`config.mk`:
```
export PLATFORM = asap7
export DESIGN_NAME = seq_detector_param
export DESIGN_NICKNAME = d
export VERILOG_FILES = /design/src/rtl/seq_detector_param.sv
export SDC_FILE = /design/constraint.sdc
export NUM_CORES = 1
export LEC_CHECK = 0
export BUFFER_PORTS_ARGS = -buffer_cell BUFx2_ASAP7_75t_R
export CAP_MARGIN = 20
export CORE_MARGIN = 2.5
export CORE_UTILIZATION = 45
export CORNER = BC
export DETAILED_ROUTE_END_ITERATION = 10
export HOLD_SLACK_MARGIN = 2.0
export PLACE_DENSITY_LB_ADDON = 0.25
export SETUP_SLACK_MARGIN = 40.0
export SYNTH_ARGS = -nofsm -noshare
export SYNTH_HDL_FRONTEND = slang
export SYNTH_SLANG_ARGS = --single-unit
```
`constraint.sdc`:
```
# times in ps, capacitances in fF
create_clock -name clk -period 365 [get_ports clk]
set_input_delay 54.75 -clock clk [delete_from_list [all_inputs] [get_ports clk]]
set_output_delay 54.75 -clock clk [all_outputs]
set_load 1 [all_outputs]
```
`src/rtl/seq_detector_param.sv`:
```
// -----------------------------------------------------------------------------
// seq_detector_param
//   Serial pattern detector with a programmable pattern, selectable
//   overlapping / non-overlapping matching and a saturating match counter.
//   An internal divider produces a one-clock sample strobe (tick); every
//   register updates on posedge clk, qualified by tick where needed.
//
// Parameters
//   DIV      board clocks per sample tick (>= 1)
//   PAT_LEN  pattern length in bits (>= 2)
//   PATTERN  pattern to detect, MSB = oldest bit, LSB = newest bit
//   CNT_W    width of the match counter
//
// Ports
//   clk         board system clock
//   rst_n       asynchronous active-low reset
//   x           serial data bit, sampled once per tick
//   overlap_en  1 = overlapping matches, 0 = non-overlapping (read on ticks)
//   clr_cnt     synchronous clear of match_cnt, wins over a same-clock match
//   y           registered match flag, held for one sample period
//   tick        one-clock sample strobe, period DIV clocks
//   heartbeat   toggles on every tick
//   match_cnt   saturating count of matches
//
// Build option
//   SEQ_DET_SYNC_EN  when defined, x passes through a 2-flop synchroniser
//                    before sampling; otherwise x must be synchronous to clk.
// -----------------------------------------------------------------------------
module seq_detector_param #(
  parameter int                 DIV     = 40000000,
  parameter int                 PAT_LEN = 3,
  parameter logic [PAT_LEN-1:0] PATTERN = 3'b101,
  parameter int                 CNT_W   = 8
) (
  input  logic             clk,
  input  logic             rst_n,
  input  logic             x,
  input  logic             overlap_en,
  input  logic             clr_cnt,
  output logic             y,
  output logic             tick,
  output logic             heartbeat,
  output logic [CNT_W-1:0] match_cnt
);

  localparam int                DIV_W    = (DIV > 1) ? $clog2(DIV) : 1;
  localparam int                FILL_W   = $clog2(PAT_LEN + 1);
  localparam logic [DIV_W-1:0]  DIV_LAST = DIV_W'(DIV - 1);
  localparam logic [FILL_W-1:0] FILL_MAX = FILL_W'(PAT_LEN);
  localparam logic [FILL_W:0]   LEN_X    = (FILL_W + 1)'(PAT_LEN);
  localparam logic [CNT_W-1:0]  CNT_MAX  = '1;

  logic [DIV_W-1:0]   div_q,  div_d;
  logic               tick_q, tick_d;
  logic [PAT_LEN-2:0] hist_q, hist_d;
  logic [FILL_W-1:0]  fill_q, fill_d;
  logic               y_q,    y_d;
  logic               hb_q,   hb_d;
  logic [CNT_W-1:0]   cnt_q,  cnt_d;

  logic               x_s;
  logic [PAT_LEN-1:0] window;
  logic [FILL_W:0]    fill_inc;
  logic               match;

`ifdef SEQ_DET_SYNC_EN
  logic x_meta_q, x_sync_q;

  always_ff @(posedge clk or negedge rst_n) begin
    if (!rst_n) begin
      x_meta_q <= 1'b0;
      x_sync_q <= 1'b0;
    end else begin
      x_meta_q <= x;
      x_sync_q <= x_meta_q;
    end
  end

  assign x_s = x_sync_q;
`else
  assign x_s = x;
`endif

  always_comb begin
    // tick is registered: it is raised on the same edge that loads DIV-1
    // into the divider, so tick==1 exactly while div_q==DIV-1.
    div_d  = (div_q == DIV_LAST) ? '0 : div_q + DIV_W'(1);
    tick_d = (div_d == DIV_LAST);

    window   = {hist_q, x_s};
    // fill counts bits already in the history; +1 accounts for the bit
    // being sampled now.
    fill_inc = {1'b0, fill_q} + (FILL_W + 1)'(1);
    match    = tick_q && (window == PATTERN) && (fill_inc >= LEN_X);

    hist_d = hist_q;
    fill_d = fill_q;
    y_d    = y_q;
    hb_d   = hb_q;
    if (tick_q) begin
      hist_d = window[PAT_LEN-2:0];
      hb_d   = ~hb_q;
      y_d    = match;
      if (match && !overlap_en) begin
        fill_d = '0;
      end else if (fill_q != FILL_MAX) begin
        fill_d = fill_q + FILL_W'(1);
      end
    end

    cnt_d = cnt_q;
    if (clr_cnt) begin
      cnt_d = '0;
    end else if (match && (cnt_q != CNT_MAX)) begin
      cnt_d = cnt_q + CNT_W'(1);
    end
  end

  always_ff @(posedge clk or negedge rst_n) begin
    if (!rst_n) begin
      div_q  <= '0;
      tick_q <= 1'b0;
      hist_q <= '0;
      fill_q <= '0;
      y_q    <= 1'b0;
      hb_q   <= 1'b0;
      cnt_q  <= '0;
    end else begin
      div_q  <= div_d;
      tick_q <= tick_d;
      hist_q <= hist_d;
      fill_q <= fill_d;
      y_q    <= y_d;
      hb_q   <= hb_d;
      cnt_q  <= cnt_d;
    end
  end

  assign y         = y_q;
  assign tick      = tick_q;
  assign heartbeat = hb_q;
  assign match_cnt = cnt_q;

endmodule

```
`asap7_excerpts/config.mk`:
```
# Excerpt of asap7/config.mk
# The design's config.mk overrides what is set with ?=.
export DONT_USE_CELLS          = *x1p*_ASAP7* *xp*_ASAP7*
export DONT_USE_CELLS          += SDF* ICG*
export IO_PLACER_H             ?= M4
export IO_PLACER_V             ?= M5
export PLACE_DENSITY ?= 0.60
export MIN_ROUTING_LAYER       ?= M2
export MIN_CLK_ROUTING_LAYER   ?= M4
export MAX_ROUTING_LAYER       ?= M7
```
`asap7_excerpts/tech.lef`:
```
# Excerpt of asap7/lef/asap7_tech_1x_201209.lef
LAYER M2
  TYPE ROUTING ;
  DIRECTION HORIZONTAL ;
  WIDTH 0.018 ;
  PITCH 0.045 0.036 ;
END M2
LAYER M3
  TYPE ROUTING ;
  DIRECTION VERTICAL ;
  PITCH 0.036 ;
  WIDTH 0.018 ;
END M3
LAYER M4
  TYPE ROUTING ;
  DIRECTION HORIZONTAL ;
  PITCH 0.048 ;
  WIDTH 0.024 ;
END M4
LAYER M5
  TYPE ROUTING ;
  DIRECTION VERTICAL ;
  PITCH 0.048 ;
  WIDTH 0.024 ;
END M5
LAYER M6
  TYPE ROUTING ;
  DIRECTION HORIZONTAL ;
  PITCH 0.064 ;
  WIDTH 0.032 ;
END M6
LAYER M7
  TYPE ROUTING ;
  DIRECTION VERTICAL ;
  PITCH 0.064 ;
  WIDTH 0.032 ;
  TYPE ROUTING ;
  DIRECTION VERTICAL ;
END M7
# Excerpt of asap7/lef/asap7sc7p5t_28_R_1x_220121a.lef
SITE asap7sc7p5t
  CLASS CORE ;
  SIZE 0.054 BY 0.270 ;
END asap7sc7p5t
```
`asap7_excerpts/setRC.tcl`:
```
# Excerpt of asap7/setRC.tcl
# Resistance in kohm and capacitance in fF, per um of wire. Final timing uses extracted values instead.
set_layer_rc -layer M2 -resistance 4.62311E-02 -capacitance 1.84542E-01
set_layer_rc -layer M3 -resistance 3.63251E-02 -capacitance 1.53955E-01
set_layer_rc -layer M4 -resistance 2.03083E-02 -capacitance 1.89434E-01
set_layer_rc -layer M5 -resistance 1.93005E-02 -capacitance 1.71593E-01
set_layer_rc -layer M6 -resistance 1.18619E-02 -capacitance 1.76146E-01
set_layer_rc -layer M7 -resistance 1.25311E-02 -capacitance 1.47030E-01
set_wire_rc -signal -resistance 3.23151E-02 -capacitance 1.73323E-01
set_wire_rc -clock -resistance 5.13971E-02 -capacitance 1.44549E-01
```
`asap7_excerpts/cells.lib`:
```
/* Excerpt of the cell library that the flow read, with its values unchanged. It holds, for a
   selection of cell families, the type with the most total area after synthesis (run 1). Some cells
   of the worst setup path after layout (run 1) are included. Delay tables are given for some arcs
   of that path, cut to the rows and columns near its slews and loads. All files have the units and
   conditions of the first. Everything else is left out. */
/* asap7/lib/NLDM/asap7sc7p5t_INVBUF_RVT_FF_nldm_220122.lib.gz */
library (asap7sc7p5t_INVBUF_RVT_FF_nldm_211120) {
  delay_model : table_lookup;
  capacitive_load_unit (1,ff);
  leakage_power_unit : "1pW";
  time_unit : "1ps";
  voltage_unit : "1V";
  nom_temperature : 0;
  nom_voltage : 0.77;
  operating_conditions (PVT_0P77V_0C) {
    process : 1;
    temperature : 0;
    voltage : 0.77;
  }
  cell (INVx1_ASAP7_75t_R) {
    area : 0.04374;
    leakage_power () {
      value : 32.6162;
    }
    pin (Y) {
      direction : output;
      function : "!A";
      max_capacitance : 46.08;
    }
    pin (A) {
      direction : input;
      capacitance : 0.683716;
      rise_capacitance : 0.683678;
      fall_capacitance : 0.683716;
    }
  }
}
/* asap7/lib/NLDM/asap7sc7p5t_SIMPLE_RVT_FF_nldm_211120.lib.gz */
library (asap7sc7p5t_SIMPLE_RVT_FF_nldm_250407) {
  lu_table_template (delay_template_7x7) {
    variable_1 : input_net_transition;
    variable_2 : total_output_net_capacitance;
  }
  cell (AND4x2_ASAP7_75t_R) {
    area : 0.11664;
    pin (Y) {
      direction : output;
      function : "(A * B * C * D)";
      max_capacitance : 92.16;
      timing () {
        related_pin : "B";
        timing_sense : positive_unate;
        timing_type : combinational;
        cell_rise (delay_template_7x7) {
          index_1 ("10, 20");
          index_2 ("1.44, 2.88, 5.76");
          values ( \
            "26.0284, 29.3006, 34.6245", \
            "28.0405, 31.3066, 36.6259" \
          );
        }
      }
    }
    pin (A) {
      direction : input;
      capacitance : 0.656848;
      rise_capacitance : 0.655768;
      fall_capacitance : 0.656848;
    }
    pin (B) {
      direction : input;
      capacitance : 0.613642;
      rise_capacitance : 0.613642;
      fall_capacitance : 0.602716;
    }
    pin (C) {
      direction : input;
      capacitance : 0.611367;
      rise_capacitance : 0.611367;
      fall_capacitance : 0.600087;
    }
    pin (D) {
      direction : input;
      capacitance : 0.629098;
      rise_capacitance : 0.629098;
      fall_capacitance : 0.616871;
    }
  }
  cell (AND5x2_ASAP7_75t_R) {
    area : 0.2916;
    pin (Y) {
      direction : output;
      function : "(A * B * C * D * E)";
      max_capacitance : 368.64;
      timing () {
        related_pin : "B";
        timing_sense : positive_unate;
        timing_type : combinational;
        cell_rise (delay_template_7x7) {
          index_1 ("5, 10, 20");
          index_2 ("5.76, 11.52");
          values ( \
            "32.2333, 41.32", \
            "33.3276, 42.3932", \
            "35.407, 44.4743" \
          );
        }
      }
    }
    pin (A) {
      direction : input;
      capacitance : 1.08663;
      rise_capacitance : 1.08328;
      fall_capacitance : 1.08663;
    }
    pin (B) {
      direction : input;
      capacitance : 1.0386;
      rise_capacitance : 1.0386;
      fall_capacitance : 1.00759;
    }
    pin (C) {
      direction : input;
      capacitance : 1.07039;
      rise_capacitance : 1.07039;
      fall_capacitance : 1.03911;
    }
    pin (D) {
      direction : input;
      capacitance : 1.03709;
      rise_capacitance : 1.03709;
      fall_capacitance : 1.00225;
    }
    pin (E) {
      direction : input;
      capacitance : 1.02537;
      rise_capacitance : 1.02537;
      fall_capacitance : 0.990492;
    }
  }
  cell (OR2x2_ASAP7_75t_R) {
    area : 0.08748;
    pin (Y) {
      direction : output;
      function : "(A) + (B)";
      max_capacitance : 92.16;
      timing () {
        related_pin : "B";
        timing_sense : positive_unate;
        timing_type : combinational;
        cell_fall (delay_template_7x7) {
          index_1 ("20, 40, 80");
          index_2 ("5.76, 11.52");
          values ( \
            "27.2918, 34.5244", \
            "32.067, 39.4018", \
            "38.662, 46.0449" \
          );
        }
      }
    }
    pin (A) {
      direction : input;
      capacitance : 0.574119;
      rise_capacitance : 0.561511;
      fall_capacitance : 0.574119;
    }
    pin (B) {
      direction : input;
      capacitance : 0.572042;
      rise_capacitance : 0.572042;
      fall_capacitance : 0.571471;
    }
  }
  cell (OR3x1_ASAP7_75t_R) {
    area : 0.08748;
    cell_leakage_power : 72.8067;
    leakage_power () {
      value : 72.8067;
    }
    pin (Y) {
      direction : output;
      function : "(A) + (B) + (C)";
      max_capacitance : 46.08;
      timing () {
        related_pin : "A";
        timing_sense : positive_unate;
        timing_type : combinational;
        cell_fall (delay_template_7x7) {
          index_1 ("20, 40");
          index_2 ("1.44, 2.88");
          values ( \
            "24.6317, 28.8915", \
            "29.1725, 33.542" \
          );
        }
      }
    }
    pin (A) {
      direction : input;
      capacitance : 0.653695;
      rise_capacitance : 0.653695;
      fall_capacitance : 0.652467;
    }
    pin (B) {
      direction : input;
      capacitance : 0.613187;
      rise_capacitance : 0.60146;
      fall_capacitance : 0.613187;
    }
    pin (C) {
      direction : input;
      capacitance : 0.646268;
      rise_capacitance : 0.633163;
      fall_capacitance : 0.646268;
    }
  }
  cell (OR4x2_ASAP7_75t_R) {
    area : 0.11664;
    pin (Y) {
      direction : output;
      function : "(A) + (B) + (C) + (D)";
      max_capacitance : 92.16;
      timing () {
        related_pin : "A";
        timing_sense : positive_unate;
        timing_type : combinational;
        cell_fall (delay_template_7x7) {
          index_1 ("20, 40, 80, 160");
          index_2 ("1.44, 2.88, 5.76");
          values ( \
            "31.5545, 34.8224, 40.0703", \
            "37.1811, 40.4556, 45.665", \
            "45.9979, 49.3401, 54.6352", \
            "59.3138, 62.7514, 68.1628" \
          );
        }
      }
    }
    pin (A) {
      direction : input;
      capacitance : 0.656953;
      rise_capacitance : 0.656953;
      fall_capacitance : 0.655805;
    }
    pin (B) {
      direction : input;
      capacitance : 0.61397;
      rise_capacitance : 0.602273;
      fall_capacitance : 0.61397;
    }
    pin (C) {
      direction : input;
      capacitance : 0.611683;
      rise_capacitance : 0.599487;
      fall_capacitance : 0.611683;
    }
    pin (D) {
      direction : input;
      capacitance : 0.629715;
      rise_capacitance : 0.616013;
      fall_capacitance : 0.629715;
    }
  }
  cell (XNOR2x2_ASAP7_75t_R) {
    area : 0.16038;
    cell_leakage_power : 154.365;
    leakage_power () {
      value : 154.365;
    }
    pin (Y) {
      direction : output;
      function : "(A * B) + (!A * !B)";
      max_capacitance : 92.16;
    }
    pin (A) {
      direction : input;
      capacitance : 1.08224;
      rise_capacitance : 1.07583;
      fall_capacitance : 1.08224;
    }
    pin (B) {
      direction : input;
      capacitance : 1.01434;
      rise_capacitance : 1.01434;
      fall_capacitance : 0.918217;
    }
  }
  cell (XOR2x2_ASAP7_75t_R) {
    area : 0.16038;
    pin (Y) {
      direction : output;
      function : "(A * !B) + (!A * B)";
      max_capacitance : 92.16;
      timing () {
        related_pin : "B";
        timing_sense : non_unate;
        timing_type : combinational;
        cell_rise (delay_template_7x7) {
          index_1 ("10, 20, 40");
          index_2 ("1.44, 2.88");
          values ( \
            "25.3921, 28.0178", \
            "28.3523, 30.9757", \
            "32.7811, 35.3928" \
          );
        }
      }
    }
    pin (A) {
      direction : input;
      capacitance : 0.995826;
      rise_capacitance : 0.918719;
      fall_capacitance : 0.995826;
    }
    pin (B) {
      direction : input;
      capacitance : 1.08174;
      rise_capacitance : 1.08174;
      fall_capacitance : 1.0752;
    }
  }
}
/* asap7/lib/NLDM/asap7sc7p5t_SEQ_RVT_FF_nldm_220123.lib */
library (asap7sc7p5t_SEQ_RVT_FF_nldm_220123) {
  lu_table_template (delay_template_7x7) {
    variable_1 : input_net_transition;
    variable_2 : total_output_net_capacitance;
  }
  cell (DFFASRHQNx1_ASAP7_75t_R) {
    area : 0.37908;
    leakage_power () {
      value : 190.671;
    }
    pin (QN) {
      direction : output;
      function : "IQN";
      max_capacitance : 46.08;
      timing () {
        related_pin : "CLK";
        timing_sense : non_unate;
        timing_type : rising_edge;
        cell_fall (delay_template_7x7) {
          index_1 ("20, 40, 80");
          index_2 ("5.76, 11.52");
          values ( \
            "60.73, 76.2625", \
            "64.8754, 80.4174", \
            "70.3828, 85.9414" \
          );
        }
      }
    }
    pin (CLK) {
      direction : input;
      capacitance : 0.503152;
      rise_capacitance : 0.503152;
      fall_capacitance : 0.502958;
    }
    pin (D) {
      direction : input;
      capacitance : 0.623429;
      rise_capacitance : 0.623429;
      fall_capacitance : 0.620511;
    }
    pin (RESETN) {
      direction : input;
      capacitance : 0.802909;
      rise_capacitance : 0.802909;
      fall_capacitance : 0.800303;
    }
    pin (SETN) {
      direction : input;
      capacitance : 1.16446;
      rise_capacitance : 1.16211;
      fall_capacitance : 1.16446;
    }
    ff (IQN,IQNN) {
      clear : "!SETN";
      clocked_on : "CLK";
      next_state : "!D";
      preset : "!RESETN";
    }
  }
}
```
**Use of the excerpt's cells after synthesis (run 1)**

Cells by type:

| cell type | number | area (sq um) |
|---|---|---|
| DFFASRHQNx1 | 41 | 15.542 |
| XNOR2x2 | 11 | 1.764 |
| OR3x1 | 18 | 1.575 |
| XOR2x2 | 8 | 1.283 |
| INVx1 | 29 | 1.268 |
| OR2x2 | 7 | 0.612 |
| AND5x2 | 1 | 0.292 |
| OR4x2 | 2 | 0.233 |
| AND4x2 | 1 | 0.117 |
| types not in the excerpt (23) | 88 | 9.535 |
| all cells | 206 | 32.222 |

**Cell delays on the worst setup path of the routed design (run 1)**

Extracted parasitics: loads include the wires, and delays are computed at the effective capacitance, not at the whole load.

- Path type: register to register
- Clock arrival at the launching flip-flop: 40.4 ps

Arcs:

| cell type | pins | edge in and out | input wire delay (ps) | slew at the input (ps) | load (fF) | cell delay (ps) | output arrival (ps) |
|---|---|---|---|---|---|---|---|
| DFFASRHQNx1 | CLK to QN | rise to fall | 0.0 | 29.2 | 6.10 | 63.2 | 103.6 |
| OR4x2 | A to Y | fall to fall | 0.5 | 43.4 | 4.29 | 43.6 | 147.7 |
| OR2x2 | B to Y | fall to fall | 0.4 | 20.8 | 11.43 | 33.2 | 181.4 |
| OR3x1 | A to Y | fall to fall | 2.8 | 36.1 | 2.35 | 31.0 | 215.2 |
| XOR2x2 | B to Y | fall to rise | 0.2 | 17.5 | 1.74 | 28.1 | 243.4 |
| AND5x2 | B to Y | rise to rise | 0.2 | 10.5 | 0.76 | 25.6 | 269.2 |
| AND4x2 | B to Y | rise to rise | 0.1 | 10.2 | 0.81 | 24.6 | 293.9 |

- Arrival time: 293.9 ps
- Data required time: 392.1 ps
- Path slack: 98.1 ps

==> results of run 1 <==
Yosys cell counts, types with 3 or more instances:
master       instances  area share [%]
DFFASRHQNx1         41              48
INVx1               29             3.9
OR3x1               18             4.9
XNOR2x2             11             5.5
OAI21x1             10             3.6
AND2x2               8             2.2
NAND2x1              8             2.2
NOR2x1               8             2.2
XOR2x2               8             4.0
AND3x1               7             1.9
OR2x2                7             1.9
OR4x1                7             2.2
OR5x1                7             2.5
NOR3x1               5             2.5
AND5x1               4             1.4
OA21x2               4             1.3
BUFx2                3            0.68
flip-flops by register name (all words and copies together), names as in the netlist:
register and count:
div_q 26, fill_q 2, heartbeat 1, hist_q 2, match_cnt 8, tick 1, y 1
worst max-delay path, cell delays in order (launching register included):
cell         delay [ps]
DFFASRHQNx1          63
OR4x2                44
OR2x2                33
OR3x1                31
XOR2x2               28
AND5x2               26
AND4x2               25
layout make-up:
cell class                 count  area (µm²)
fill                         364        30.8
sequential                    41        15.5
multi-input combinational    130        14.9
tie                           41        1.79
tap                           60        1.75
inverter                      29        1.27
timing repair buffer          15        1.09
clock buffer                   6       0.539
clock inverter                 2       0.160
through the flow:
step	util (%)	setup WS, ps	hold WS (ps)	area (µm²)
6_report	54.6	98.1	21.0	37.0
2_1_floorplan	-	115	37.2	34.0
3_3_place_gp	53.5	110	38.2	36.3
3_5_place_dp	53.5	107	38.4	36.3
5_1_grt	54.6	95.0	19.5	37.0
4_1_cts	54.6	102	20.2	37.0
layer usage:
layer | wire, µm | up-vias
M4 | 37 | 16
M1 | - | 774
M5 | 10 | 2
M3 | 249 | 97
M7 | 0 | -
M6 | 0 | 0
M2 | 217 | 1120
cells by family (layout without fill, tap and decap cells):
kind of cell | after synthesis | after routing
buf+inv | 34 | 52
xor+xnor | 19 | 19
simple gates | 90 | 90
compound gates | 21 | 21
other cells | 1 | 41
flops | 41 | 41
power by group through the flow:
stage / combinational, mW / clock (mW) / sequential [mW]
after global routing: 0.00992 / 0.0983 / 0.0959
final: 0.00896 / 0.0921 / 0.0959
after floorplan: 0.00429 / 0 / 0.0991
after detailed placement: 0.00893 / 0 / 0.0991
after CTS: 0.00896 / 0.0942 / 0.0959
after global placement: 0.00893 / 0 / 0.0991
final timing paths:
check,from,endpoint,depth (start not counted)
max,div_q[0],tick,6
min,clr_cnt,match_cnt[7],2
max reg2reg,div_q[0],tick,6
min reg2reg,y,y,1
max in group asynchronous,rst_n,div_q[9],1
min in group asynchronous,rst_n,match_cnt[5],1
cell usage in the layout (no fill, tap or decap), types with 8 or more instances in the layout:
cell / Yosys / routed
OR3x1: 18 / 18
NOR2x1: 8 / 8
OAI21x1: 10 / 10
INVx1: 29 / 29
BUFx2: 3 / 20
XOR2x2: 8 / 8
TIEHIx1: 1 / 41
NAND2x1: 8 / 8
DFFASRHQNx1: 41 / 41
XNOR2x2: 11 / 11
AND2x2: 8 / 8
==> key figures, run 1 <==
Synth
  • Post-Syn Area per Cell: 0.156 µm²
  • Ys Warns: 1
  • Asr flop ratio synth: 100%
  • Cells after Synth: 206
  • Main combinational cell family by area after synthesis: simple AND/OR/NAND/NOR gates
  • Post-Syn Area: 32.2 µm²
  • Compound-cell area share of the yosys netlist: 7.96%
  • Post-synthesis sequential area ratio: 48.2%
  • XOR/XNOR Fraction of Synth Area: 9.46%
  • Ys flop type: DFFASRHQNx1
  • Post-synthesis adder-cell area fraction: 0%
  • Synth unique cells: 32
  • Synthesized flop and latch total: 41
  • Simple-gate share of the synthesized area: 28.7%

STA
  • Clock skew: 4.00 ps
  • Tcrit/Tclk final: 73.1%
  • Final hold vios: 0
  • Setup-failing EPs final: 0
  • Final slew viol count: 0
  • Min Tclk post-route: 267 ps
  • Setup TNS: 0 ps
  • Slew @ Worst Pin: 133 ps
  • Fmax: 3.75 GHz
  • Slew headroom: 58.6%
  • RSZ-0062 raised after global routing: no

Route
  • # DRC: 0
  • Routed vias: 2009
  • Router iterations before antenna repair: 2
  • Drt via density: 6.20
  • 1st-iter DRT viols: 51
  • WL final: 515 µm
  • Routed WL per cell: 1.59 µm
  • Antenna Nets Post-Route: 0

Global route
  • Number of global-route vias before repair: 1863
  • M3 usage: 6.88%
  • GR M4 Demand/Resource: 0.923%
  • Largest net degree at the start of global routing: 42
  • First-pass GRT wire length: 880 µm
  • GR Overflow Total: 0
  • Grt M2 use: 8.89%
  • Most Crowded Layer GR: M2
  • Gr usage total: 3.65%

Clock tree
  • Worst skew pair latency: 40 ps
  • Hold-fix buffers, CTS: 0
  • Postcts setup bufs: 0
  • Number of CTS-inserted buffers: 5
  • CTS tree: built
  • Clock Path Buffers: 2
  • Clock transition at the registers of the reported paths: 29 ps
  • Clock root cell: BUFx2
  • Clock Sinks: 41
  • H-tree lvl count: 2
  • Post-CTS Resized: 0

Hold path
  • Worst hold-check path type: in2reg

Final layout
  • Diode count: 0
  • P&R area growth vs syn: 14.8%
  • Fin cells: 324
  • Nets: 268
  • Share of cells above drive strength 1: 27.3%

Run
  • Max-cap violations: 0

Pwr
  • Pwr/cell area: 5320 nW/µm²
  • Seq pwr share: 48.7%
  • Peak supply drop: 0.00157 V
  • Overall power: 197 µW
  • Clock power share: 46.8%
  • Sw frac: 33.4%
  • Net Switching: 65.9 µW
  • P_int: 131 µW
  • Leakage: 16.7 nW
  • Logic gate share of total power: 4.5%

Placement
  • Placed Cells incl. Taps: 316
  • DP HPWL: 392 µm
  • Placer Congestion: 0.518
  • PortBufs: 15

Die
  • Die area: 181 µm²
  • Core area: 67.8 µm²
  • Die width: 13.5 µm
  • # rows: 30
  • Initial core utilization: 47.5%
  • Die height: 13.5 µm
  • # IOs: 16

Worst setup path
  • Worst EP required: 392 ps
  • Crit Path Category: reg2reg
  • Worst setup EP type: flop
  • Crit-path max FO: 12
  • R2r setup slk: 98 ps
  • Worst EP arrival: 294 ps
  • Crit path launch type: flop

Run status
  • Status: finished clean
Power figures use the tool's default switching activity.
==> run 2, diff against run 1 <==
==> constraint.sdc (replaced) <==
# times in ps, capacitances in fF
create_clock -name clk -period 265 [get_ports clk]
set_input_delay 39.75 -clock clk [delete_from_list [all_inputs] [get_ports clk]]
set_output_delay 39.75 -clock clk [all_outputs]
set_load 1 [all_outputs]
==> key figures, run 2 (same netlist as run 1, synthesis figures left out) <==
Global route
  • GR Overflow Total: 0
  • First-pass GRT wire length: 916 µm
  • Number of global-route vias before repair: 2011
  • Gr usage total: 3.84%
  • Largest net degree at the start of global routing: 42

Route
  • Drt via density: 6.13
  • Routed WL per cell: 1.58 µm
  • 1st-iter DRT viols: 109
  • Routed vias: 2170
  • M3 WL: 289 µm
  • Router iterations before antenna repair: 2
  • Post-route M2 wirelength: 210 µm
  • WL M4: 46 µm
  • # DRC: 0
  • Antenna Nets Post-Route: 0
  • WL final: 560 µm

Worst setup path
  • Crit-path cells: OR4x1, OR2x2, OR4x1, XNOR2x2, AND5x1, AND4x2
  • R2r setup slk: 29 ps
  • Max incr delay on CP: 56 ps
  • Worst setup EP type: flop
  • Crit-path max FO: 7
  • Worst EP arrival: 264 ps
  • Crit path from: div_q[15]
  • Worst EP required: 293 ps
  • CP max-delay cell: DFFASRHQNx1
  • FF-to-FF Start: div_q[15]
  • Crit Path Category: reg2reg
  • Crit path launch type: flop
  • CP dominant cell by count: OR4x1

Final layout
  • P&R area growth vs syn: 23.3%
  • Area occupied by multi-input gates: 14.9 µm²
  • Most frequent cells in the layout: DFFASRHQNx1 (41), TIEHIx1 (41), BUFx3 (30)
  • Diode count: 0
  • Share of cells above drive strength 1: 34.7%
  • Max reg flops: 26
  • Filler cell count: 345
  • Sequential cell area: 15.5 µm²
  • Nets: 298
  • Biggest register: div_q
  • Post-route core utilization: 58.6%

Clock tree
  • Clock Sinks: 41
  • H-tree lvl count: 2
  • Clock transition at the registers of the reported paths: 27 ps
  • Clock root cell: BUFx2
  • Worst skew pair latency: 40 ps
  • CTS tree: built
  • Number of CTS-inserted buffers: 5
  • Hold-fix buffers, CTS: 0
  • Clock Path Buffers: 2

Hold path
  • Hold_sp: clr_cnt
  • Worst hold-check path type: in2reg

Pwr
  • Logic gate share of total power: 4.6%
  • Seq pwr share: 49.1%
  • Sw frac: 32.9%
  • Net Switching: 88.4 µW
  • Pwr/cell area: 6770 nW/µm²
  • P_int: 180 µW
  • Clock power share: 46.3%
  • Leakage: 21.4 nW
  • Peak supply drop: 0.00193 V

STA
  • Setup TNS: 0 ps
  • Setup-failing EPs final: 0
  • Min Tclk post-route: 236 ps
  • Final hold vios: 0
  • Tcrit/Tclk final: 89.2%
  • Fmax: 4.23 GHz
  • Slew headroom: 58.9%
  • RSZ-0062 raised after global routing: yes
  • Clock skew: 3.59 ps
  • Slew @ Worst Pin: 132 ps
  • Final slew viol count: 0

Die
  • Die height: 13.5 µm
  • # rows: 30
  • Die area: 181 µm²
  • # IOs: 16
  • Initial core utilization: 47.5%
  • Core area: 67.8 µm²
  • Die width: 13.5 µm

Placement
  • PortBufs: 15
  • DP HPWL: 420 µm
  • Placer Congestion: 0.542

Run status
  • Status: finished clean

Run
  • Max-cap violations: 0
## run 2: cell count changes in the layout (fill, tap and decap cells not counted)
cell / previous run / this run
OR2x2: 7 / 6
OR2x6: 0 / 1
BUFx3: 0 / 30
## run 2: metrics by stage
step                total power, mW  setup slack [ps]  hold WS, ps  area, µm²  instances
floorplan                     0.142              17.6         22.8       34.0        246
global placement              0.149              20.3         37.9       37.4        329
detailed placement            0.149              18.3         38.4       37.4        329
CTS                           0.272              29.6         4.84       39.5        352
global route                  0.280              25.3         2.32       39.7        354
finish                        0.269              28.6         6.04       39.7        354
## run 2: final timing paths
check / cells past startpoint / end
worst max-delay path: 6 / tick
worst min-delay path: 2 / match_cnt[7]
worst max register to register: 6 / tick
worst min register to register: 1 / y
max in group asynchronous: 1 / match_cnt[1]
min in group asynchronous: 1 / heartbeat
## run 2: timing repair
action                                  4_1_cts  5_1_grt
endpoints found under the setup margin        1        1
gates resized for setup                       1        0
setup buffers                                15        2
pin swaps                                    10        4
## run 2: layer usage
layer / GRT usage, % / vias to the layer above / share of wire, %
M1: - / 834 / -
M2: 8.45 / 1206 / 38
M3: 7.91 / 109 / 52
M4: 1.12 / 21 / 8.2
M5: 1.10 / 0 / 2.3
M6: 0 / 0 / 0
M7: 0 / - / 0
## run 2: cell type report
type,count,share of cell area [%]
Clock buffer,6,1.36
Clock inverter,2,0.404
Inverter,29,3.19
Multi-Input combinational cell,130,37.6
Sequential cell,41,39.1
Tap cell,60,4.41
Tie cell,41,4.52
Timing Repair Buffer,45,9.36
## run 2: critical path, delay by kind of cell (launching register included)
kind,cells,cell delay [ps]
simple gates,5,144
flops,1,56
xor+xnor,1,22
## run 2: power groups by stage
| stage | registers (mW) | clock network, mW | logic [mW] |
|---|---|---|---|
| CTS | 0.132 | 0.128 | 0.0123 |
| finish | 0.132 | 0.124 | 0.0124 |
| global route | 0.132 | 0.134 | 0.0137 |
| floorplan | 0.137 | 0 | 0.00590 |
| detailed placement | 0.137 | 0 | 0.0123 |
| global placement | 0.137 | 0 | 0.0123 |
==> run 3, diff against run 2 <==
--- a/config.mk
+++ b/config.mk
@@ -8,7 +8,7 @@
 export BUFFER_PORTS_ARGS = -buffer_cell BUFx2_ASAP7_75t_R
 export CAP_MARGIN = 20
 export CORE_MARGIN = 2.5
-export CORE_UTILIZATION = 45
+export CORE_UTILIZATION = 40
 export CORNER = BC
 export DETAILED_ROUTE_END_ITERATION = 10
 export HOLD_SLACK_MARGIN = 2.0
==> constraint.sdc (replaced) <==
# times in ps, capacitances in fF
create_clock -name clk -period 200 [get_ports clk]
set_input_delay 30 -clock clk [delete_from_list [all_inputs] [get_ports clk]]
set_output_delay 30 -clock clk [all_outputs]
set_load 1 [all_outputs]
==> key figures, run 3 (same netlist as run 1, synthesis figures left out) <==
Route
  • Router iterations before antenna repair: 4
  • 1st-iter DRT viols: 46
  • Routed WL per cell: 1.64 µm
  • # DRC: 0
  • WL final: 691 µm
  • Drt via density: 5.76
  • Routed vias: 2424
  • Antenna Nets Post-Route: 0

Worst setup path
  • Worst EP arrival: 265 ps
  • Crit Path Category: reg2reg
  • Worst setup EP type: flop
  • Crit path launch type: flop
  • Crit-path max FO: 6
  • Worst EP required: 228 ps

Clock tree
  • Worst skew pair latency: 41 ps
  • Clock Sinks: 41
  • CTS tree: built
  • Clock transition at the registers of the reported paths: 29 ps
  • Clock root cell: BUFx2
  • Clock Path Buffers: 2
  • Number of CTS-inserted buffers: 5
  • H-tree lvl count: 2

Pwr
  • Leakage: 32.6 nW
  • Pwr/cell area: 7770 nW/µm²
  • Overall power: 364 µW
  • Peak supply drop: 0.00293 V

Die
  • Die height: 14.0 µm
  • # IOs: 16
  • Die width: 14.0 µm
  • Die area: 195 µm²
  • Initial core utilization: 41.9%
  • # rows: 32
  • Core area: 77.0 µm²

Global route
  • First-pass GRT wire length: 1.07 mm
  • GR Overflow Total: 0
  • Gr usage total: 4.15%
  • Largest net degree at the start of global routing: 42
  • Number of global-route vias before repair: 2283

Placement
  • Placed Cells incl. Taps: 380
  • DP HPWL: 499 µm
  • Placer Congestion: 0.532
  • DP Worst Slack: -32.6 ps
  • PortBufs: 15

Final layout
  • Max reg flops: 26
  • Most common cell after layout, fill and taps aside: BUFx3
  • Fin cells: 421
  • Biggest register: div_q
  • Share of cells above drive strength 1: 49.9%
  • Most frequent cells in the layout: BUFx3 (82), DFFASRHQNx1 (41), TIEHIx1 (41)
  • Nets: 361
  • P&R area growth vs syn: 45.2%
  • Diode count: 0

STA
  • Fmax: 4.22 GHz
  • Clock skew: 4.48 ps
  • Min Tclk post-route: 237 ps
  • Worst hold slack: 5.48 ps
  • Final slew viol count: 0
  • Tcrit/Tclk final: 119%
  • Setup-failing EPs final: 9
  • Final hold vios: 0
  • Slew @ Worst Pin: 134 ps
  • Worst setup margin: -37.1 ps
  • Slew headroom: 58.0%
  • RSZ-0062 raised after global routing: yes

Run
  • Max-cap violations: 0

Hold path
  • Worst hold-check path type: in2async

Run status
  • Status: finished with violations
  • Failing checks: negative setup slack
run 3: cell types whose count changed in the layout (fill, tap and decap cells not counted), sizes merged:
cell / previous run / this run
BUF: 51 / 114
run 3: cell type report:
class / count / area (µm²)
fill: 406 / 30.2
multi-input combinational: 130 / 15.6
sequential: 41 / 15.5
timing repair buffer: 108 / 9.87
tap: 64 / 1.87
tie: 41 / 1.79
inverter: 29 / 1.39
clock buffer: 6 / 0.539
clock inverter: 2 / 0.160
run 3: worst paths after layout:
check / from / cells after the start / slack, ps / endpoint
worst min register to register: y / 1 / 39 / y
worst max-delay path: div_q[6] / 6 / -37 / tick
min in group clk: clr_cnt / 3 / 7 / match_cnt[7]
max in group asynchronous: rst_n / 1 / 163 / div_q[7]
worst min-delay path: rst_n / 1 / 5 / match_cnt[6]
worst max register to register: div_q[6] / 6 / -37 / tick
run 3: critical path: stages, from the launching register on:
cell	delay [ps]
DFFASRHQNx1	48
OR5x1	44
OR2x2	29
OR4x1	28
XNOR2x2	24
AND5x2	26
AND4x2	25
run 3: power by group:
part / total [mW] / internal (mW) / switching, mW
clock: 0.171 / 0.0627 / 0.108
sequential: 0.175 / 0.175 / 0.0000000000000000655
combinational: 0.0174 / 0.00219 / 0.0151
total: 0.364 / 0.240 / 0.124
run 3: timing repair:
| action | 4_1_cts | 5_1_grt |
|---|---|---|
| hold buffers | 2 | 0 |
| pin swaps | 28 | 21 |
| setup buffers | 16 | 15 |
| setup endpoints to repair | 30 | 36 |
| hold endpoints to repair | 4 | 0 |
| resized for setup | 20 | 9 |
run 3: layer usage:
metal / wire length [µm] / track usage, % / vias to the layer above
M7: 0 / 0 / -
M4: 39 / 1.09 / 12
M6: 0 / 0 / 0
M1: - / - / 958
M3: 364 / 8.91 / 109
M5: 8 / 0.845 / 0
M2: 279 / 9.03 / 1345
run 3: per-stage QoR:
step / utilization [%] / instance area [µm²] / TNS, ps
finish: 60.8 / 46.8 / -67.2
floorplan: - / 34.1 / -94.5
global route: 60.8 / 46.8 / -95.9
detailed placement: 54.3 / 41.8 / -35.4
global placement: 54.3 / 41.8 / -29.1
CTS: 58.5 / 45.1 / -51.7
